File: config.mk
export PLATFORM = asap7
export DESIGN_NAME = weight_addr_seq
export DESIGN_NICKNAME = d
export VERILOG_FILES = /design/src/rtl/weight_addr_seq.sv
export SDC_FILE = /design/constraint.sdc
export NUM_CORES = 1
export LEC_CHECK = 0
export ABC_AREA = 1
export BUFFER_PORTS_ARGS = -buffer_cell BUFx4_ASAP7_75t_R
export CAP_MARGIN = 30
export CORE_ASPECT_RATIO = 2
export CORE_UTILIZATION = 55
export CORNER = TC
export DETAILED_ROUTE_END_ITERATION = 10
export PLACE_DENSITY = 0.77
export RECOVER_POWER = 25
export SYNTH_ARGS = -nofsm -noshare
export SYNTH_HDL_FRONTEND = slang
export SYNTH_SLANG_ARGS = --single-unit
File: constraint.sdc
# times in ps, capacitances in fF
create_clock -name i_clk -period 600 [get_ports i_clk]
set_input_delay 60 -clock i_clk [delete_from_list [all_inputs] [get_ports i_clk]]
set_output_delay 60 -clock i_clk [all_outputs]
set_load 0.5 [all_outputs]
File: src/rtl/weight_addr_seq.sv
// Skewed weight-ROM address sequencer: lane 0 walks base..base+len-1, (rep+1) times,
// and every further lane replays the lane before it one advancing cycle later.
module weight_addr_seq #(
    parameter int NUM_CH = 6,
    parameter int ADDR_W = 8,
    parameter int LEN_W  = 8,
    parameter int REP_W  = 4
) (
    input  logic                     i_clk,
    input  logic                     i_rst_n,
    input  logic                     i_start,
    input  logic [ADDR_W-1:0]        i_base,
    input  logic [LEN_W-1:0]         i_len,
    input  logic [REP_W-1:0]         i_rep,
    input  logic                     i_stall,
    input  logic                     i_flush,
    output logic [NUM_CH-1:0]        o_ch_en,
    output logic [NUM_CH*ADDR_W-1:0] o_addr,
    output logic                     o_data_en,
    output logic                     o_busy,
    output logic                     o_done
);

    typedef enum logic [1:0] {ST_IDLE, ST_RUN, ST_DRAIN} state_t;

    localparam logic [LEN_W-1:0] LEN_ONE = LEN_W'(1);
    localparam logic [REP_W-1:0] REP_ONE = REP_W'(1);

    state_t             state_q, state_d;
    logic [ADDR_W-1:0]  base_q, base_d;
    logic [LEN_W-1:0]   len_q, len_d;
    logic [REP_W-1:0]   rep_q, rep_d;
    logic [LEN_W-1:0]   cnt_q, cnt_d;
    logic [REP_W-1:0]   rcnt_q, rcnt_d;
    logic               done_q, done_d;
    logic [NUM_CH-1:0]  en_q, en_d;
    logic [ADDR_W-1:0]  addr_q [NUM_CH];
    logic [ADDR_W-1:0]  addr_d [NUM_CH];

    logic               start_ok;
    logic               emit;
    logic               lane0_en;
    logic [ADDR_W-1:0]  cur_base;
    logic [LEN_W-1:0]   cur_len;
    logic [REP_W-1:0]   cur_rep;
    logic [LEN_W-1:0]   cur_cnt;
    logic [REP_W-1:0]   cur_rcnt;
    logic [ADDR_W-1:0]  cnt_ext;
    logic [ADDR_W-1:0]  lane0_addr;

    // A start in the o_done cycle is ignored so back-to-back requests see a clean IDLE.
    assign start_ok = (state_q == ST_IDLE) && i_start && !done_q;

    // The accepting edge already emits word 0, so the start path feeds the same
    // counter-advance logic as RUN with fresh operands.
    always_comb begin
        cur_base = base_q;
        cur_len  = len_q;
        cur_rep  = rep_q;
        cur_cnt  = cnt_q;
        cur_rcnt = rcnt_q;
        emit     = 1'b0;
        if (!i_flush && !i_stall) begin
            if (state_q == ST_RUN) begin
                emit = 1'b1;
            end else if (start_ok && (i_len != '0)) begin
                emit     = 1'b1;
                cur_base = i_base;
                cur_len  = i_len;
                cur_rep  = i_rep;
                cur_cnt  = '0;
                cur_rcnt = '0;
            end
        end
    end

    generate
        if (LEN_W >= ADDR_W) begin : g_cnt_trunc
            assign cnt_ext = cur_cnt[ADDR_W-1:0];
        end else begin : g_cnt_zext
            assign cnt_ext = {{(ADDR_W-LEN_W){1'b0}}, cur_cnt};
        end
    endgenerate

    assign lane0_addr = cur_base + cnt_ext;

    always_comb begin
        state_d  = state_q;
        base_d   = base_q;
        len_d    = len_q;
        rep_d    = rep_q;
        cnt_d    = cnt_q;
        rcnt_d   = rcnt_q;
        done_d   = 1'b0;
        en_d     = en_q;
        addr_d   = addr_q;
        lane0_en = 1'b0;
        if (i_flush) begin
            state_d = ST_IDLE;
            cnt_d   = '0;
            rcnt_d  = '0;
            en_d    = '0;
        end else if (!i_stall) begin
            if (emit) begin
                lane0_en = 1'b1;
                base_d   = cur_base;
                len_d    = cur_len;
                rep_d    = cur_rep;
                if (cur_cnt == cur_len - LEN_ONE) begin
                    cnt_d = '0;
                    if (cur_rcnt == cur_rep) begin
                        state_d = ST_DRAIN;
                        rcnt_d  = '0;
                    end else begin
                        state_d = ST_RUN;
                        rcnt_d  = cur_rcnt + REP_ONE;
                    end
                end else begin
                    state_d = ST_RUN;
                    cnt_d   = cur_cnt + LEN_ONE;
                    rcnt_d  = cur_rcnt;
                end
            end else if (start_ok) begin
                done_d = 1'b1;
            end else if ((state_q == ST_DRAIN) && (en_q[NUM_CH-2:0] == '0)) begin
                // Lanes 0..NUM_CH-2 are empty, so this edge also empties the last lane.
                done_d  = 1'b1;
                state_d = ST_IDLE;
            end
            en_d      = {en_q[NUM_CH-2:0], lane0_en};
            addr_d[0] = emit ? lane0_addr : addr_q[0];
            for (int k = 1; k < NUM_CH; k++) begin
                addr_d[k] = addr_q[k-1];
            end
        end
    end

    always_ff @(posedge i_clk or negedge i_rst_n) begin
        if (!i_rst_n) begin
            state_q <= ST_IDLE;
            base_q  <= '0;
            len_q   <= '0;
            rep_q   <= '0;
            cnt_q   <= '0;
            rcnt_q  <= '0;
            done_q  <= 1'b0;
            en_q    <= '0;
            for (int k = 0; k < NUM_CH; k++) begin
                addr_q[k] <= '0;
            end
        end else begin
            state_q <= state_d;
            base_q  <= base_d;
            len_q   <= len_d;
            rep_q   <= rep_d;
            cnt_q   <= cnt_d;
            rcnt_q  <= rcnt_d;
            done_q  <= done_d;
            en_q    <= en_d;
            for (int k = 0; k < NUM_CH; k++) begin
                addr_q[k] <= addr_d[k];
            end
        end
    end

    generate
        for (genvar gi = 0; gi < NUM_CH; gi++) begin : g_lane_out
            assign o_addr[gi*ADDR_W +: ADDR_W] = addr_q[gi];
        end
    endgenerate

    assign o_ch_en   = en_q;
    assign o_data_en = |en_q;
    assign o_busy    = (state_q != ST_IDLE);
    assign o_done    = done_q;

endmodule
==> summary.md, run 1 <==
| Metric | Value |
|---|---|
| Final worst-path setup slack | 120.6 ps |
| Maxcap violations | 0 |
| Crit path from | state_q[1] |
| Cell Area, Synth | 75.23 um^2 |
| Ys flop type | DFFASRHQNx1 |
| Critical Path End Type | flip-flop |
| Top achievable clock speed | 2086 MHz |
| DR DRC count | 0 |
| RSZ-0062 raised after global routing | no |
| Hold WC Path Type | in -> reg |
| Type of origin of the critical path | flip-flop |
| H-tree depth | 3 |
| Slew headroom | -0.3907 |
| CTS Hold Bufs | 0 |
| Clock Sink Count | 89 |
| Die span in y | 18.54 um |
| Num rows | 60 |
| Port buffer count | 81 |
| Netlist cell types | 31 |
| Pwr Density | 6225 nW/um^2 |
| Share of flip-flops with an asynchronous set or reset | 1.000 |
| Peak VDD IR | 1872 uV |
| Top cells by area, synth | DFFASRHQNx1, NOR2x1, OAI21x1 |
| Place WS | 122.6 ps |
| Die width | 10.27 um |
| Cts repair resizes | 0 |
| Largest net degree at the start of global routing | 90 |
| Leakage power | 61.93 nW |
| Final #Nets | 745 |
| Ys Warns | 1 |
| Post-synth top area share | 0.4484 |
| Status | finished, violations left |
| Yosys reg bits | 89 |
| N_diodes | 0 |
| CTS Root Cell | BUFx4 |
| Post-Syn Area per Cell | 0.1358 um^2 |
| Power Total | 569.5 uW |
| Top delay family on crit path | compound AO/OA/AOI/OAI gates |
| First-pass GRT wire length | 2379 um |
| Register area share after synthesis | 0.4484 |
| Worst Skew | 5.167 ps |
| Core ar. | 133.0 um^2 |
| Slowest-stage cell, CP | DFFASRHQNx1 |
| Vias in the first global route | 4894 |
| DR vias/cell | 5.968 |
| Most frequent cells in the layout | INVx1, NOR2x1, DFFASRHQNx1, TIEHIx1, BUFx4 |
| Share of cells above drive strength 1 | 0.2155 |
| Final ANT Viol Nets | 0 |
| Gpl congestion | 0.5228 |
| TritonCTS clock tree | built |
| GRT Util Overall | 0.09528 |
| Crit path buf inv count | 4 |
| Period utilization | 0.7989 |
| Post-CTS Setup Inserts | 0 |
| Leading area contributor after synthesis | DFFASRHQNx1 |
| Worst-path fanout max | 13 |
| Final Max Tran Viols | 90 |
| Failing checks | slew limit |
| WL per Instance | 1.707 um |
| Setup_tns | 0 ps |
| Clk slew on worst S/H paths | 31 ps |
| Boundary Pins | 82 |
| Reg2reg start | state_q[1] |
| Starting density of the core | 0.5658 |
| Die area | 190.4 um^2 |
| DR iter-0 viols | 141 |
| Via Count | 5037 |
| Min cycle time layout | 479.4 ps |
| Final setup vio count | 0 |
| Hold Fails Final Rpt | 0 |
| Actual slew at the worst max-slew pin | 445.0 ps |
| Max incr delay on CP | 79 ps |
| Area Overhead vs Synth | 21.59% |
| TritonCTS Buffers | 9 |
| Worst skew pair latency | 66 ps |
| Gr ovfl total | 0 |
| HP Start | i_base[5] |
| Dpl hpwl | 1140 um |
| Total Routed Length | 1441 um |
| Detailed Routing Iterations Pass 1 | 3 |
| Most common cell after layout, fill and taps aside | INVx1 |
| Crit Path Category | reg -> reg |
| Critical Path RT | 645 ps |
| CP Cell Sequence | INVx1 > OA21x2 > INVx2 > BUFx3 > OAI21x1 > INVx2 > AOI21x1 > OAI21x1 > NAND2x1 > NOR2x1 > NAND2x1 > NOR2x1 > NAND3x2 > NAND2x2 > OAI22x1 |
| Cells after Synth | 554 |
| Clock Tree Buf Depth | 2 |
| Crit path DAT | 524 ps |
==> worst paths after layout <==
check                             end  slack (ps)  cells after the start
max reg2reg                  cnt_q[2]         121                     15
min in group asynchronous  o_ch_en[3]          57                      1
min reg2reg                  cnt_q[1]          57                      1
max                          cnt_q[2]         121                     15
min                         base_q[5]          20                      3
max in group asynchronous   o_addr[5]         432                      1
==> cell type report <==
class | instances | area (um^2)
tap | 120 | 3.499
timing repair buffer | 85 | 8.646
clock buffer | 9 | 0.9185
sequential | 89 | 33.74
inverter | 112 | 4.972
clock inverter | 7 | 0.8748
fill | 744 | 41.49
multi-input combinational | 333 | 34.93
tie | 89 | 3.893
==> worst min-delay path, stage by stage <==
cell and delay (ps):
BUFx4 22, AOI21x1 14, INVx1 8
==> kinds of logic (layout without fill, tap and decap cells) <==
kind of cell	after synthesis	in the layout	synth area share
AO/OA/AOI/OAI	149	149	0.2116
XOR/XNOR	21	21	0.04477
adder cells (fa/ha/maj)	2	2	0.004457
buffers and inverters	131	213	0.08663
flip-flops	89	89	0.4484
other	1	89	0.0005814
AND/OR/NAND/NOR	161	161	0.2035
==> routing by layer <==
metal,share of wire,up-vias,wire [um],global-route usage
M1,-,1961,-,-
M2,0.31,2785,450,0.1805
M3,0.59,239,852,0.2323
M4,0.065,52,94,0.01874
M5,0.030,0,43,0.02635
M6,0,0,0,0
M7,0,-,0,0
==> per-stage QoR <==
stage | hold slack [ps] | instances | utilization | cell area [um^2]
after floorplan | 38.84 | 642 | - | 79.08
after global placement | 57.75 | 828 | 0.6747 | 89.71
after detailed placement | 57.83 | 828 | 0.6747 | 89.71
after CTS | 19.51 | 844 | 0.6882 | 91.50
after global routing | 16.44 | 844 | 0.6879 | 91.47
final | 19.55 | 844 | 0.6879 | 91.47
==> where the power goes <==
part,switching (mW),total (mW),internal (mW),leakage [nW]
registers,0.0279,0.222,0.194,14.3
logic,0.126,0.247,0.121,45.8
clock network,0.0662,0.100,0.0339,1.86
total,0.220,0.569,0.349,61.9
==> sequential cells by signal, summed over array words and instances (netlist names) <==
name / cells
rcnt_q: 4
o_addr: 48
base_q: 8
len_q: 8
o_ch_en: 6
state_q: 2
cnt_q: 8
rep_q: 4
o_done: 1
==> synth_stat cells, types with 2 or more instances <==
cell and n:
AND3x1 6, NAND2x2 3, NAND3x1 5, OAI22x1 9
OAI21x1 46, INVx1 107, BUFx2 14, BUFx3 3
AOI21x1 20, NOR3x1 2, AO22x1 8, AO21x1 61
OR3x1 3, INVx2 5, NAND2x1 31, AND2x2 14
DFFASRHQNx1 89, NOR2x1 89, OA21x2 4, NOR2x2 5
XOR2x2 19, XNOR2x2 2
Note: power is estimated with default switching activity, not from simulation.
==> run 2: changes to the inputs <==
clock period = 450 ps   (was 600 ps; I/O delays follow)
==> run 2 against run 1 <==
Effect of this change: register-to-register slack worse by 110 ps; hold slack worse by 15 ps; die area stayed put; sequential cell count stayed put; combinational power is 38% higher; critical endpoint is now rcnt_q[3]; via count is 1.5% higher; the run still ends with slew limit unresolved; sequential share of layout area is 0.73 points lower.
==> summary.md, run 2 (synthesized netlist as in run 1, its figures left out) <==
| Metric | Value |
|---|---|
| Final setup vio count | 0 (unchanged) |
| Hold Fails Final Rpt | 0 (unchanged) |
| Clk slew on worst S/H paths | 30 ps (about the same) |
| Status | finished, violations left |
| TritonCTS clock tree | built |
| Filler cells | 762 (+2.4%) |
| Type of origin of the critical path | flip-flop |
| Min cycle time layout | 436.0 ps (-43.34 ps) |
| Clock Sink Count | 89 (unchanged) |
| Hold Path End | base_q[5] |
| RSZ-0062 raised after global routing | no |
| DR iter-0 viols | 109 (-23%) |
| Leakage power | 64.42 nW (+4.0%) |
| Via Count | 5113 (+1.5%) |
| Dpl hpwl | 1185 um (+3.9%) |
| First-pass GRT wire length | 2413 um (+1.4%) |
| Worst-path fanout max | 14 (+1) |
| Vias in the first global route | 4966 (+1.5%) |
| Crit path DAT | 484 ps (-40 ps) |
| HP Start | i_base[5] |
| Maxcap violations | 0 (unchanged) |
| Most common cell after layout, fill and taps aside | INVx1 |
| Top achievable clock speed | 2293 MHz (+9.9%) |
| Peak VDD IR | 2595 uV (+39%) |
| Boundary Pins | 82 (unchanged) |
| Die width | 10.27 um (unchanged) |
| Hold Path Cell Cnt | 3 (unchanged) |
| Max incr delay on CP | 67 ps (-12 ps) |
| DR DRC count | 0 (unchanged) |
| Gpl congestion | 0.5277 (+0.94%) |
| DR vias/cell | 5.945 (-0.38%) |
| CP Cell Sequence | BUFx3 > NAND2x2 > NOR2x1 > OAI21x1 > BUFx4f > OAI21x1 > OAI21x1 > BUFx3 > NAND3x1 > AOI21x1 > NOR2x1 > NAND2x1 > NOR2x1 > NAND3x2 > INVx2 > NOR2x1 > OAI21x1 |
| CTS Hold Bufs | 0 (unchanged) |
| Final core utilization | 0.7018 (+0.01382) |
| Critical Path End Type | flip-flop |
| Period utilization | 0.9690 (+0.1700) |
| Die span in y | 18.54 um (unchanged) |
| Num rows | 60 (unchanged) |
| Die area | 190.4 um^2 (unchanged) |
| H-tree depth | 3 (unchanged) |
| Largest net degree at the start of global routing | 90 (unchanged) |
| GRT Util Overall | 0.09748 (+0.002198) |
| Port buffer count | 81 (unchanged) |
| Total Routed Length | 1481 um (+2.8%) |
| WL per Instance | 1.722 um (+0.86%) |
| Crit Path Category | reg -> reg |
| Reg2Reg Depth | 17 (+2) |
| Failing checks | slew limit |
| Setup_tns | 0 ps (unchanged) |
| Worst skew pair latency | 67 ps (about the same) |
| Final #Nets | 761 (+2.1%) |
| Reg2reg end | rcnt_q[3] |
| Slew headroom | -0.3703 (+0.02036) |
| Max reg flops | 48 (unchanged) |
| Final ANT Viol Nets | 0 (unchanged) |
| Pwr Density | 8333 nW/um^2 (+34%) |
| Gr ovfl total | 0 (unchanged) |
| TritonCTS Buffers | 9 (unchanged) |
| Actual slew at the worst max-slew pin | 438.5 ps (-6.514 ps) |
| Power Total | 777.6 uW (+37%) |
| CTS Root Cell | BUFx4 |
| Slowest-stage cell, CP | DFFASRHQNx1 |
| Final Max Tran Viols | 90 (unchanged) |
| Hold WC Path Type | in -> reg |
| Detailed Routing Iterations Pass 1 | 4 (+1) |
| Most frequent cells in the layout | INVx1, NOR2x1, DFFASRHQNx1, TIEHIx1, BUFx4 |
| Worst Skew | 4.898 ps (-0.2698 ps) |
| Critical Path RT | 498 ps (-146 ps) |
| Share of cells above drive strength 1 | 0.2338 (+0.01831) |
| Core ar. | 133.0 um^2 (unchanged) |
| N_diodes | 0 (unchanged) |
| Clock Tree Buf Depth | 2 (unchanged) |
| Reg2reg setup slack | 14 ps (-107 ps) |
| Starting density of the core | 0.5658 (unchanged) |
| Reg2reg start | state_q[1] |
| Area Overhead vs Synth | 24.03% |
run 2: cell types whose count changed in the layout (fill, tap and decap cells not counted):
cell / previous run / this run
BUFx3: 3 / 17
INVx3: 3 / 0
INVx5: 1 / 0
NAND2x1: 31 / 30
CKINVDCx5p33: 0 / 1
INVx4: 1 / 4
INVx8: 0 / 1
INVx6: 1 / 0
BUFx4f: 0 / 1
NAND2x2: 3 / 5
run 2: final cells by class:
| cell class | instances | area [um^2] | share of cell area |
|---|---|---|---|
| Tie cell | 89 | 3.893 | 0.04172 |
| Clock inverter | 7 | 1.166 | 0.01250 |
| Inverter | 112 | 4.972 | 0.05328 |
| Clock buffer | 9 | 0.9185 | 0.009844 |
| Sequential cell | 89 | 33.74 | 0.3616 |
| Timing Repair Buffer | 100 | 9.987 | 0.1070 |
| Multi-Input combinational cell | 334 | 35.14 | 0.3766 |
| Tap cell | 120 | 3.499 | 0.03750 |
run 2: how the worst max path moves through the flow:
stage,startpoint,end,cells past startpoint
4_1_cts,state_q[1],cnt_q[0],14
2_1_floorplan,state_q[1],rcnt_q[1],15
3_5_place_dp,state_q[0],rcnt_q[2],14
6_report,state_q[1],rcnt_q[3],17
5_1_grt,state_q[1],rcnt_q[3],17
3_3_place_gp,state_q[0],rcnt_q[1],14
run 2: metrics by stage:
stage	hold WS [ps]	setup slack, ps	area [um^2]	std cells
2_1_floorplan	23.84	12.65	79.08	642
3_3_place_gp	58.08	19.88	90.76	840
3_5_place_dp	57.43	12.31	90.76	840
4_1_cts	2.485	8.224	92.85	856
5_1_grt	1.693	0.5525	93.31	860
6_report	4.526	13.97	93.31	860
run 2: power by group:
group	switching [mW]	total (mW)	internal, mW
Sequential	0.0367	0.296	0.259
Combinational	0.173	0.342	0.169
Clock	0.0929	0.139	0.0464
run 2: repair_timing:
item	4_1_cts	5_1_grt
gates resized for setup	0	3
setup buffers	0	3
endpoints found under the setup margin	0	17
hold endpoints to repair	0	0
run 2: worst max-delay path: cells and delay by family (launching register included):
kind	cells	cell delay [ps]
AO/OA/AOI/OAI	5	100
flip-flops	1	67
AND/OR/NAND/NOR	8	132
buffers and inverters	4	111
run 2: per-layer routing:
metal,GRT usage,vias to the layer above,wire (um)
M1,-,1994,-
M2,0.1858,2853,479
M3,0.2374,214,875
M4,0.02145,52,84
M5,0.02378,0,41
M6,0,0,0
M7,0,-,0
==> run 3: changes to the inputs <==
CORE_UTILIZATION = 30   (was 55)
PLACE_DENSITY = 0.48   (was 0.77)
==> run 3 against run 2 <==
Effect of this change: the flow still finishes with violations (slew limit); largest power group unchanged; largest cell class unchanged; non-clock buffer count up 11; die area up 69%; critical path depth down 1; clock skew down 1.0 ps; count of clock-buffer cells in the layout up 1; utilization down 31 points; hold slack better by 13 ps; cell count up 6.4%; critical endpoint is now rcnt_q[0]; first-iteration DRC count down 20%; register-to-register slack better by 2 ps; critical path type unchanged; via count about the same.
==> summary.md, run 3 (synthesized netlist as in run 1, its figures left out) <==
| Metric | Value |
|---|---|
| Status | finished, violations left |
| Failing checks | slew limit |
| Core ar. | 246.3 um^2 (+85%) |
| Pwr Density | 8537 nW/um^2 (+2.4%) |
| Most common cell after layout, fill and taps aside | INVx1 |
| Post-place instance area | 92.71 um^2 (+2.2%) |
| Boundary Pins | 82 (unchanged) |
| Final core utilization | 0.3910 (-0.3107) |
| Hold WC Path Type | in -> reg |
| Power Total | 822.1 uW (+5.7%) |
| Clk slew on worst S/H paths | 19 ps (-11 ps) |
| Top achievable clock speed | 2303 MHz (+0.40%) |
| Gr ovfl total | 0 (unchanged) |
| Vias in the first global route | 4938 (-0.56%) |
| Worst skew pair latency | 57 ps (-9 ps) |
| First-pass GRT wire length | 2656 um (+10%) |
| Max reg flops | 48 (unchanged) |
| Critical Path End Type | flip-flop |
| Maxcap violations | 0 (unchanged) |
| Crit Path Category | reg -> reg |
| Worst Skew | 3.858 ps (-1.040 ps) |
| TritonCTS clock tree | built |
| Leakage power | 68.01 nW (+5.6%) |
| Peak VDD IR | 4004 uV (+54%) |
| Share of cells above drive strength 1 | 0.2450 (+0.01122) |
| Period utilization | 0.9651 (-0.003839) |
| Actual slew at the worst max-slew pin | 363.3 ps (-75.24 ps) |
| Final #Nets | 772 (+1.4%) |
| Worst-path fanout max | 13 (-1) |
| Hold Path Cell Cnt | 3 (unchanged) |
| Final ANT Viol Nets | 0 (unchanged) |
| CTS Root Cell | BUFx8 |
| Slowest-stage cell, CP | DFFASRHQNx1 |
| Critical Path RT | 488 ps (-10 ps) |
| Detailed Routing Iterations Pass 1 | 3 (-1) |
| Reg2Reg Depth | 16 (-1) |
| DR iter-0 viols | 87 (-20%) |
| Final setup vio count | 0 (unchanged) |
| Final Cell Area | 96.30 um^2 (+3.2%) |
| WP depth | 16 (-1) |
| Hold Slack | 17.12 ps (+12.60 ps) |
| Crit path buf inv count | 3 (-1) |
| Total Routed Length | 1680 um (+13%) |
| Final Max Tran Viols | 77 (-14%) |
| CTS Hold Bufs | 0 (unchanged) |
| DR vias/cell | 5.586 (-6.0%) |
| Num rows | 82 (+37%) |
| Port buffer count | 81 (unchanged) |
| M3 Wirelength | 922 um (+5.4%) |
| Most frequent cells in the layout | INVx1, NOR2x1, DFFASRHQNx1, TIEHIx1, BUFx4 |
| Die width | 13.20 um (+29%) |
| Min cycle time layout | 434.3 ps (-1.728 ps) |
| Clock Tree Buf Depth | 2 (unchanged) |
| DRT M2 WL | 626 um (+31%) |
| Via Count | 5111 (-0.039%) |
| Area Overhead vs Synth | 28.00% |
| Dpl hpwl | 1315 um (+11%) |
| TritonCTS Buffers | 9 (unchanged) |
| Starting density of the core | 0.3055 (-0.2603) |
| Slew headroom | -0.1352 (+0.2351) |
| N_diodes | 0 (unchanged) |
| Post-Place Cells | 889 (+5.8%) |
| Hold Fails Final Rpt | 0 (unchanged) |
| Post-route insts no fill | 915 (+6.4%) |
| Gpl congestion | 0.5188 (-1.7%) |
| Crit path DAT | 472 ps (-12 ps) |
| M4 wire length | 84 um (unchanged) |
| Die span in y | 24.39 um (+32%) |
| WL per Instance | 1.836 um (+6.6%) |
| Type of origin of the critical path | flip-flop |
| Clock Sink Count | 89 (unchanged) |
| GRT Util Overall | 0.06658 (-0.03090) |
| Die area | 321.9 um^2 (+69%) |
| CP Cell Sequence | BUFx3 > NAND2x2 > NOR2x1 > OAI21x1 > BUFx6f > OAI21x1 > BUFx6f > NOR2x1 > OAI21x1 > NAND2x1 > NOR2x1 > NAND2x1 > NOR2x1 > NAND3x2 > XOR2x2 > OAI21x1 |
| H-tree depth | 3 (unchanged) |
| Max incr delay on CP | 70 ps (+3 ps) |
| DR DRC count | 0 (unchanged) |
| Largest net degree at the start of global routing | 88 (-2.2%) |
| Top delay family on crit path | simple AND/OR/NAND/NOR gates |
==> run 3: per-layer routing <==
layer,vias up,share of wire,track usage
M7,-,0,0
M3,161,0.55,0.1487
M5,0,0.028,0.02194
M1,2016,-,-
M2,2901,0.37,0.1324
M6,0,0,0
M4,33,0.050,0.01934
==> run 3: worst reg2reg max path, delay by kind of cell (launching register included) <==
kind,cells,stage delay (ps)
and+or+nand+nor,8,142
buffers and inverters,3,92
AOI/OAI and AO/OA,4,74
DFF,1,70
xor gates and xnor gates,1,38
==> run 3: cell type report <==
class / count / area, um^2
timing repair buffer: 111 / 11.21
clock buffer: 10 / 1.750
inverter: 112 / 4.972
tap: 164 / 4.782
clock inverter: 6 / 0.8165
sequential: 89 / 33.74
tie: 89 / 3.893
multi-input combinational: 334 / 35.14
fill: 1269 / 150.0
==> run 3: final timing paths <==
path                             from         end  slack [ps]
min in group asynchronous     i_rst_n    rep_q[0]          56
hold reg to reg             o_addr[4]   o_addr[4]          58
setup / recovery           state_q[1]   rcnt_q[0]          16
max in group asynchronous     i_rst_n  o_ch_en[5]         236
hold / removal              i_base[5]   base_q[5]          17
setup reg to reg           state_q[1]   rcnt_q[0]          16
==> run 3: power breakdown <==
part           internal (mW)  total (mW)  switching, mW
clock network         0.0837       0.178         0.0945
logic                  0.174       0.348          0.174
registers              0.260       0.296         0.0357
==> run 3: timing repair <==
item / CTS / global route
cloned: 0 / 1
endpoints found under the setup margin: 2 / 10
gates resized for setup: 0 / 2
setup buffers: 0 / 9
pin swaps: 1 / 3
==> run 3: metrics by stage <==
step | setup WS, ps | TNS [ps]
after detailed placement | -0.3275 | -0.3275
after CTS | 3.221 | 0
after floorplan | 12.65 | 0
after global routing | -1.335 | -3.610
after global placement | 7.802 | 0
final | 15.70 | 0
